`config.mk`:
```
export PLATFORM = ihp-sg13g2
export DESIGN_NAME = line_stream_feeder
export DESIGN_NICKNAME = d
export VERILOG_FILES = /design/src/rtl/line_stream_feeder.sv
export SDC_FILE = /design/constraint.sdc
export NUM_CORES = 1
export LEC_CHECK = 0
export BUFFER_PORTS_ARGS = -buffer_cell sg13g2_buf_4
export CORE_MARGIN = 24
export CORE_UTILIZATION = 40
export CTS_BUF_LIST = sg13g2_buf_2 sg13g2_buf_4 sg13g2_buf_8
export CTS_CLUSTER_SIZE = 8
export DETAILED_ROUTE_END_ITERATION = 12
export PLACE_DENSITY = 0.72
export SYNTH_ARGS = -nofsm -noshare
export SYNTH_HDL_FRONTEND = slang
export SYNTH_SLANG_ARGS = --single-unit
```
`constraint.sdc`:
```
create_clock -name axi_clk -period 1.3 [get_ports axi_clk]
set_clock_uncertainty 0.1 [all_clocks]
set_input_delay 0.195 -clock axi_clk [delete_from_list [all_inputs] [get_ports axi_clk]]
set_output_delay 0.195 -clock axi_clk [all_outputs]
set_load 0.03 [all_outputs]
```
`src/rtl/line_stream_feeder.sv`:
```
// line_stream_feeder: replays a stored image as a pixel stream, with prefill,
// per-request lines and trailing zero padding lines.
module line_stream_feeder #(
   parameter int PIX_W         = 8,
   parameter int IMG_W         = 512,
   parameter int IMG_H         = 360,
   parameter int PREFILL_LINES = 4,
   parameter int PAD_LINES     = 2,
   parameter int REQ_W         = 3,
   parameter int ADDR_W        = $clog2(IMG_W*IMG_H)
) (
   input  logic              axi_clk,
   input  logic              axi_reset_n,
   input  logic              i_start,
   input  logic              i_line_req,
   output logic              o_rd_en,
   output logic [ADDR_W-1:0] o_rd_addr,
   input  logic [PIX_W-1:0]  i_rd_data,
   output logic              o_data_valid,
   output logic [PIX_W-1:0]  o_data,
   output logic              o_busy,
   output logic              o_done
);
   localparam int CW = (IMG_W > 1) ? $clog2(IMG_W) : 1;
   localparam int RW = $clog2(IMG_H+1);
   localparam int PW = (PAD_LINES > 0) ? $clog2(PAD_LINES+1) : 1;

   typedef enum logic [2:0] {IDLE, PREFILL, WAIT_REQ, LINE, PAD, DONE} state_t;
   state_t state, state_nx;

   logic [CW-1:0]    col;
   logic [RW-1:0]    row;
   logic [PW-1:0]    pad;
   logic [REQ_W-1:0] pend;
   logic             req_q, rd_q, pad_q;
   logic [PIX_W-1:0] hold;
   logic             col_last, req_edge, inc, dec;

   assign col_last     = col == CW'(IMG_W-1);
   assign req_edge     = i_line_req & ~req_q;
   assign inc          = req_edge && !(&pend);
   assign dec          = state == WAIT_REQ && |pend;
   assign o_rd_en      = state == PREFILL || state == LINE;
   assign o_busy       = state != IDLE;
   assign o_data_valid = rd_q | pad_q;
   // memory data arrives one cycle after the read strobe; pad beats ride the same delay
   assign o_data       = rd_q ? i_rd_data : pad_q ? '0 : hold;

   always_ff @(posedge axi_clk or negedge axi_reset_n)
      if (!axi_reset_n) state <= IDLE;
      else state <= state_nx;

   always_comb begin
      state_nx = state;
      case (state)
         IDLE:     if (i_start) state_nx = PREFILL;
         PREFILL:  if (col_last && row == RW'(PREFILL_LINES-1)) state_nx = WAIT_REQ;
         WAIT_REQ: if (|pend) state_nx = (row == RW'(IMG_H)) ? PAD : LINE;
         LINE:     if (col_last) state_nx = WAIT_REQ;
         PAD:      if (col_last) state_nx = (pad == PW'(PAD_LINES-1)) ? DONE : WAIT_REQ;
         default:  state_nx = IDLE;
      endcase
   end

   always_ff @(posedge axi_clk or negedge axi_reset_n)
      if (!axi_reset_n) begin
         col       <= '0;
         row       <= '0;
         pad       <= '0;
         pend      <= '0;
         o_rd_addr <= '0;
         req_q     <= 1'b0;
         rd_q      <= 1'b0;
         pad_q     <= 1'b0;
         o_done    <= 1'b0;
         hold      <= '0;
      end else begin
         req_q  <= i_line_req;
         rd_q   <= o_rd_en;
         pad_q  <= state == PAD;
         o_done <= state == DONE;
         hold   <= o_data;
         if (state == IDLE) begin
            col       <= '0;
            row       <= '0;
            pad       <= '0;
            pend      <= '0;
            o_rd_addr <= '0;
         end else if (state == DONE) begin
            pend <= '0;
         end else begin
            pend <= (inc && !dec) ? pend + 1'b1 : (dec && !inc) ? pend - 1'b1 : pend;
            if (o_rd_en) o_rd_addr <= o_rd_addr + 1'b1;
            if (o_rd_en || state == PAD) col <= col_last ? '0 : col + 1'b1;
            if (o_rd_en && col_last) row <= row + 1'b1;
            if (state == PAD && col_last) pad <= pad + 1'b1;
         end
      end
endmodule

```
==> metrics, run 1 <==
CTS tree=built; share of cells above drive strength 1=21.6%; crit-path max FO=6; largest family of logic cells by synthesized area=simple AND/OR/NAND/NOR gates; CTS clk-pin slew, worst paths=50 ps; number of max-cap violations=0; final hold violation count=0; first-pass detailed-route iteration total=4; DR vias=2,837; mux share of post-synthesis cell area=1.33%; CP Capture Type=flop; Initial DRC Count=112; io pins=42; die area=27,200 um2; latest clock arrival within the worst-skew pair=240 ps; area fraction in compound gates after synthesis=12.4%; PwrDens=610 nW/um2; GRT overflow=0; RSZ-0062 raised after global routing=true; Yosys warnings=1; crit path time final=1290 ps; H-tree depth=3; fin worst setup slack=12.2 ps; first-pass GRT wire length=16,300 um; drt wl/cell=22.6 um; CTS max path bufs=2; Slew Viols, Final=0; leading cell type in the layout, fill and taps excluded=buf_1; dpl hpwl=8100 um; Worst-Margin Slew=257 ps; FF-to-FF setup slack=10 ps; setup TNS=0 ps; Initial Util=41.3%; vias in the first global route=2,709; Total GRT Usage=5.21%; CTS root buf=buf_4; worst slack, placed=-15.8 ps; # diodes=0; crit start category=flop; IR drop worst, VDD=5.67 mV; largest net degree at the start of global routing=9; WS Path Type=reg -> reg; final setup vio count=0; DR DRC count=0; chip width=165 um; total CTS buffers=9; DR vias/cell=5.96; LEAKAGE=433 nW; Sink Count=56; ANT nets after route=0; Netlist cell types=34; Seq/Total Area, Yosys=50.2%; Netlist Area Pre-Place=5460 um2; post-layout util=52.8%; Syn Area/Cell=16.0 um2; Final period util=99.1%; simple-gate portion of the synthesized area=26.5%; FP Rows=30; Post-Route WL=10,700 um; Syn Inst Count=342; Yosys top cell area share=50.2%; # Taps=0; XOR/XNOR Fraction of Synth Area=5.05%; port bufs=41; Area Overhead vs Synth=27.8%; Syn Nets=354; Fmax=0.777 GHz; Die Ht=165 um; Yosys reg bits=56; Final Wtd Congestion=0.503; Data required, critical path=1320 ps; initial antenna violation count=0; synth top area cells=dfrbpq_1, nor2_1, nand2_1; Core Area=13,200 um2; largest area contributor in the netlist=dfrbpq_1; HP Class=in -> async; max-fanout violation count=0; outcome=finished, final reports clean; total power=4.26 mW; most frequent cells in the layout=buf_1, buf_4, dfrbpq_1; NumNets Final=483; Rel. slew slack=89.8%; crit path DAT=1310 ps
cells by family (layout without fill, tap and decap cells):
logic type | Yosys count | count (layout)
mux | 4 | 4
compound gates | 66 | 66
buf+inv | 37 | 171
xor+xnor | 19 | 19
simple gates | 160 | 160
flops | 56 | 56
synth_stat cells, drive strengths merged:
cell type / instances
a21o: 4
a21oi: 12
a221oi: 5
a22oi: 18
and2: 11
and3: 3
and4: 2
buf: 12
dfrbpq: 56
inv: 25
mux2: 4
nand2: 35
nand2b: 2
nand3: 20
nand3b: 3
nand4: 9
nor2: 37
nor2b: 10
nor3: 10
nor4: 5
o21ai: 27
or2: 7
or3: 3
or4: 3
xnor2: 5
xor2: 14
cell type report:
type                       instances  area [um2]
clock buffer                      16         194
fill                             743        6250
inverter                          25         147
multi-input combinational        249        2510
sequential                        56        2770
timing repair buffer             130        1360
layer usage:
metal | track usage [%] | wire length (um) | vias up
Metal5 | 0 | 0 | -
Metal4 | 0.0169 | 352 | 0
Metal3 | 8.23 | 4580 | 69
Metal2 | 13.1 | 5820 | 1268
Metal1 | - | - | 1500
worst max-delay path: stages, from the launching register on:
cell and delay, ps:
dfrbpq_2 220, nand3_1 200, nor4_2 170, nand3_1 200, buf_2 140, o21ai_1 100
o21ai_1 50
where the power goes:
part           internal, mW  switching [mW]
clock                 0.358           0.377
sequential             2.62           0.103
combinational         0.351           0.451
total                  3.32           0.932
through the flow:
| step | cells | cell area (um2) | hold WS [ps] |
|---|---|---|---|
| final | 476 | 6980 | 61.9 |
| after global routing | 476 | 6980 | 35.2 |
| after CTS | 451 | 6730 | 55.1 |
| after detailed placement | 430 | 6440 | 192 |
| after global placement | 430 | 6440 | 191 |
| after floorplan | 342 | 5480 | 127 |
repair_timing:
item	4_1_cts	5_1_grt
endpoints found under the setup margin	5	32
hold buffers	1	0
hold endpoints to repair	1	0
gates resized for setup	9	16
pin swaps	4	18
setup buffers	4	25
sequential cells by signal (all words and copies together) (netlist names):
| signal | cells |
|---|---|
| col | 9 |
| hold | 8 |
| o_done | 1 |
| o_rd_addr | 18 |
| pad | 2 |
| pad_q | 1 |
| pend | 3 |
| rd_q | 1 |
| req_q | 1 |
| row | 9 |
| state | 3 |
path summary, 6_finish.rpt:
path	startpoint	to	depth (start not counted)
max reg2reg	o_rd_addr[0]$_DFFE_PN0P_	o_rd_addr[15]$_DFFE_PN0P_	6
max in group asynchronous	axi_reset_n	state[0]$_DFFE_PN0P_	3
min in group axi_clk	i_rd_data[1]	hold[1]$_DFF_PN0_	3
min	axi_reset_n	state[1]$_DFFE_PN0P_	1
max	o_rd_addr[0]$_DFFE_PN0P_	o_rd_addr[15]$_DFFE_PN0P_	6
min reg2reg	o_rd_addr[1]$_DFFE_PN0P_	o_rd_addr[1]$_DFFE_PN0P_	1
(Power assumes the default switching activity.)
==> inputs of run 2 (changes only) <==
==> constraint.sdc (replaced) <==
create_clock -name axi_clk -period 1.3 [get_ports axi_clk]
set_clock_uncertainty 0.1 [all_clocks]
set_input_delay 0.13 -clock axi_clk [delete_from_list [all_inputs] [get_ports axi_clk]]
set_output_delay 0.13 -clock axi_clk [all_outputs]
set_load 0.03 [all_outputs]
==> run 2 against run 1 <==
Power is 0.54% lower. Sequential power hardly changed. Combinational power is 2.9% lower. Largest cell class unchanged.
==> metrics, run 2 (synthesized netlist as in run 1, its figures left out) <==
outcome=finished, final reports clean; LEAKAGE=430 nW; NumNets Final=484; CTS tree=built; # Taps=0; Switching Fraction=21.6%; Net Switching=916 uW; Fmax=0.779 GHz; biggest regs=o_rd_addr: 18 flops, col: 9 flops, row: 9 flops; number of max-cap violations=0; final design instance area without fill=7050 um2; Min-Delay Path Depth=3; Crit path largest cell delay=220 ps; H-tree depth=3; setup TNS=0 ps; # diodes=0; chip width=165 um; DR vias/cell=6.00; total power=4.23 mW; most frequent cells in the layout=buf_1, buf_4, dfrbpq_1; latest clock arrival within the worst-skew pair=240 ps; vias in the first global route=2,757; first-pass detailed-route iteration total=4; CP cell instances=nand3_1 > buf_4 > nor4_2 > buf_2 > nand4_1 > xor2_1 > nor2_1; crit path DAT=1300 ps; worst slack, placed=8.52 ps; CP Capture Type=flop; PwrDens=601 nW/um2; crit start category=flop; CTS clk-pin slew, worst paths=50 ps; final hold violation count=0; CTS max path bufs=2; CTS root buf=buf_4; drt wl/cell=22.8 um; Initial Util=41.3%; share of cells above drive strength 1=20.5%; cell family with most CP delay=simple AND/OR/NAND/NOR gates; Sink Count=56; largest net degree at the start of global routing=9; Final Wtd Congestion=0.505; max FFs per register=18; max-fanout violation count=0; clock network power share=17.4%; reg2reg path depth=7; Core Area=13,200 um2; HP Class=in -> reg; WP depth=7; post-layout util=53.3%; Post-Place Cells=429; Total GRT Usage=5.29%; fin worst setup slack=16.1 ps; sequential power share=64.2%; Rel. slew slack=91.7%; DR vias=2,864; non-filler cells in the finished layout=477; Worst path slowest cell=dfrbpq_2; Final period util=98.8%; final setup vio count=0; Area Overhead vs Synth=29.0%; Data required, critical path=1320 ps; leading cell type in the layout, fill and taps excluded=buf_1; Slew Viols, Final=0; total CTS buffers=9; Post-DP Area=6450 um2; fill count=735; Gate power share=18.4%; RSZ-0062 raised after global routing=true; IR drop worst, VDD=10.2 mV; die area=27,200 um2; FP Rows=30; CP bufs+invs=2; initial antenna violation count=0; cell internal pwr=3.32 mW; port bufs=41; first-pass GRT wire length=16,600 um; Initial DRC Count=108; Post-Route WL=10,900 um; DR DRC count=0; io pins=42; GRT overflow=0; crit-path max FO=5; Biggest register=o_rd_addr; Die Ht=165 um; dpl hpwl=8020 um; ANT nets after route=0; Hold Slack=29.3 ps; crit path time final=1280 ps; WS Path Type=reg -> reg; Worst-Margin Slew=209 ps
run 2: cell type report:
class | instances | area [um2] | share of cell area, %
flip-flops and latches | 56 | 2760 | 39.2
multi-input cells | 249 | 2490 | 35.3
repair buffers | 131 | 1460 | 20.7
clock buffers | 16 | 194 | 2.76
inverters | 25 | 142 | 2.01
run 2: path summary, 6_finish.rpt:
kind	start	endpoint	slack (ps)
max	o_rd_addr[0]$_DFFE_PN0P_	o_rd_addr[17]$_DFFE_PN0P_	20
min reg2reg	hold[0]$_DFF_PN0_	hold[0]$_DFF_PN0_	210
max in group asynchronous	axi_reset_n	o_rd_addr[2]$_DFFE_PN0P_	670
min	i_rd_data[1]	hold[1]$_DFF_PN0_	30
min in group asynchronous	axi_reset_n	row[7]$_DFFE_PN0P_	150
max reg2reg	o_rd_addr[0]$_DFFE_PN0P_	o_rd_addr[17]$_DFFE_PN0P_	20
run 2: worst reg2reg max path, delay by kind of cell (launching register included):
kind / cells / stage delay [ps]
XOR/XNOR: 1 / 130
flip-flops: 1 / 220
AND/OR/NAND/NOR: 4 / 470
buffers and inverters: 2 / 250
run 2: repair_timing:
| item | 4_1_cts | 5_1_grt |
|---|---|---|
| pin swaps | 1 | 17 |
| endpoints found under the setup margin | 3 | 26 |
| cloned | 0 | 0 |
| gates resized for setup | 5 | 12 |
| hold buffers | 8 | 0 |
| setup buffers | 1 | 23 |
| hold endpoints to repair | 8 | 0 |
run 2: metal layers:
metal | GRT usage, % | routed length [um]
Metal2 | 13.2 | 5580
Metal5 | 0 | 0
Metal4 | 0.169 | 484
Metal3 | 8.37 | 4800
run 2: power by group through the flow:
stage | sequential (mW) | clock, mW | combinational, mW
floorplan | 2.81 | 0 | 0.337
global placement | 2.75 | 0 | 0.703
detailed placement | 2.75 | 0 | 0.718
CTS | 2.72 | 0.758 | 0.742
global route | 2.73 | 0.828 | 0.854
finish | 2.72 | 0.737 | 0.779
==> inputs of run 3 (changes only) <==
CELL_PAD_IN_SITES_DETAIL_PLACEMENT = 1   (was not set)
CELL_PAD_IN_SITES_GLOBAL_PLACEMENT = 2   (was not set)
CORE_UTILIZATION = 35   (was 40)
PLACE_DENSITY = 0.88   (was 0.72)
==> run 3 against run 2 <==
Die area is 10% higher. Register-to-register slack about the same. Global-route usage is 0.25 points higher. Worst hold slack worse by 9.9 ps. Critical endpoint is now row[1]$_DFFE_PN0P_. Utilization is 7.0 points lower. Clock power up 2%.
==> metrics, run 3 (synthesized netlist as in run 1, its figures left out) <==
outcome=finished, final reports clean; DR vias=2,886; port bufs=41; CP Capture Type=flop; CP Launch Point=col[2]$_DFFE_PN0P_; io pins=42; CTS root buf=buf_4; sequential power share=63.0%; largest net degree at the start of global routing=9; first-pass detailed-route iteration total=4; FF-to-FF setup slack=30 ps; Sink Count=56; Post-DP Area=6440 um2; CTS clk-pin slew, worst paths=60 ps; fin worst setup slack=27.4 ps; Initial Util=36.2%; Setup crit end=row[1]$_DFFE_PN0P_; final setup vio count=0; latest clock arrival within the worst-skew pair=240 ps; Fmax=0.786 GHz; Core Area=15,100 um2; crit path time final=1270 ps; Slew Viols, Final=0; H-tree depth=3; crit start category=flop; # Taps=0; IR drop worst, VDD=8.76 mV; leading cell type in the layout, fill and taps excluded=buf_1; Multi-input gate area=2490 um2; HP Class=in -> reg; FF-to-FF Start=col[2]$_DFFE_PN0P_; Initial DRC Count=121; Final Wtd Congestion=0.473; initial antenna violation count=0; die area=29,900 um2; Final period util=97.9%; max-fanout violation count=0; Post-Route WL=12,600 um; ANT nets after route=0; dpl hpwl=9450 um; Total GRT Usage=5.54%; RSZ-0062 raised after global routing=true; Data required, critical path=1330 ps; Rel. slew slack=90.5%; worst slack, placed=-1.06 ps; cell internal pwr=3.34 mW; crit-path max FO=8; reg2reg path depth=7; GRT overflow=0; max FFs per register=18; clock network power share=17.5%; vias in the first global route=2,948; total CTS buffers=9; biggest regs=o_rd_addr: 18 flops, col: 9 flops, row: 9 flops; Net Switching=971 uW; first-pass GRT wire length=19,600 um; DR vias/cell=6.08; CTS max path bufs=2; Worst-Margin Slew=239 ps; WS Path Type=reg -> reg; reg-to-reg endpoint=row[1]$_DFFE_PN0P_; total power=4.31 mW; Biggest register=o_rd_addr; Gate power share=19.6%; share of cells above drive strength 1=21.9%; Area Overhead vs Synth=28.0%; DR DRC count=0; final hold violation count=0; FP Rows=32; CTS tree=built; chip width=173 um; NumNets Final=482; PwrDens=617 nW/um2; Die Ht=173 um; Switching Fraction=22.5%; fill count=1,057; crit path DAT=1300 ps; drt wl/cell=26.6 um; final design instance area without fill=6990 um2; register area=2770 um2; most frequent cells in the layout=buf_1, buf_4, dfrbpq_1; # diodes=0; LEAKAGE=498 nW; number of max-cap violations=0
==> run 3: worst min path at each step <==
stage | cells after the start | slack (ps) | startpoint | end
floorplan | 0 | 60 | i_line_req | req_q$_DFF_PN0_
CTS | 3 | 10 | i_rd_data[6] | hold[6]$_DFF_PN0_
global placement | 1 | 130 | i_line_req | req_q$_DFF_PN0_
finish | 3 | 20 | i_rd_data[3] | hold[3]$_DFF_PN0_
detailed placement | 1 | 130 | i_line_req | req_q$_DFF_PN0_
global route | 3 | 5 | i_rd_data[5] | hold[5]$_DFF_PN0_
==> run 3: power groups by stage <==
stage	Combinational, mW	Sequential, mW	Clock, mW
final	0.844	2.72	0.754
after global routing	0.929	2.73	0.836
after CTS	0.771	2.72	0.770
after detailed placement	0.747	2.76	0
after global placement	0.728	2.75	0
after floorplan	0.337	2.81	0
==> run 3: worst max-delay path: stages, from the launching register on <==
cell	delay, ps
dfrbpq_1	190
nand3_1	130
nor4_2	170
buf_4	160
buf_1	100
nand2_2	60
mux2_1	130
a21o_1	110
==> run 3: timing repair <==
| action | in CTS | in global routing |
|---|---|---|
| endpoints found under the setup margin | 8 | 27 |
| gates resized for setup | 3 | 17 |
| hold endpoints to repair | 8 | 0 |
| setup buffers | 2 | 23 |
| hold buffers | 5 | 0 |
| gates cloned | 0 | 0 |
| pin swaps | 3 | 12 |
==> run 3: layout make-up <==
type	count	share of cell area [%]
clock buffers	16	2.78
flip-flops and latches	56	39.6
inverters	25	1.95
multi-input cells	249	35.6
repair buffers	129	20.1
==> run 3: per-stage QoR <==
| stage | cells | util [%] | hold WS (ps) | setup TNS, ps |
|---|---|---|---|---|
| 6_report | 475 | 46.3 | 19.4 | 0 |
| 5_1_grt | 475 | 46.3 | 5.21 | -226 |
| 4_1_cts | 452 | 44.7 | 11.4 | 0 |
| 3_5_place_dp | 429 | 42.7 | 127 | -1.06 |
| 3_3_place_gp | 429 | 42.7 | 126 | 0 |
| 2_1_floorplan | 342 | - | 62.2 | 0 |
==> run 3: routing by layer <==
metal | global-route usage (%) | vias to the layer above | wire [um]
Metal1 | - | 1493 | -
Metal2 | 14.8 | 1359 | 7440
Metal3 | 8.12 | 34 | 5060
Metal4 | 0 | 0 | 128
Metal5 | 0 | - | 0
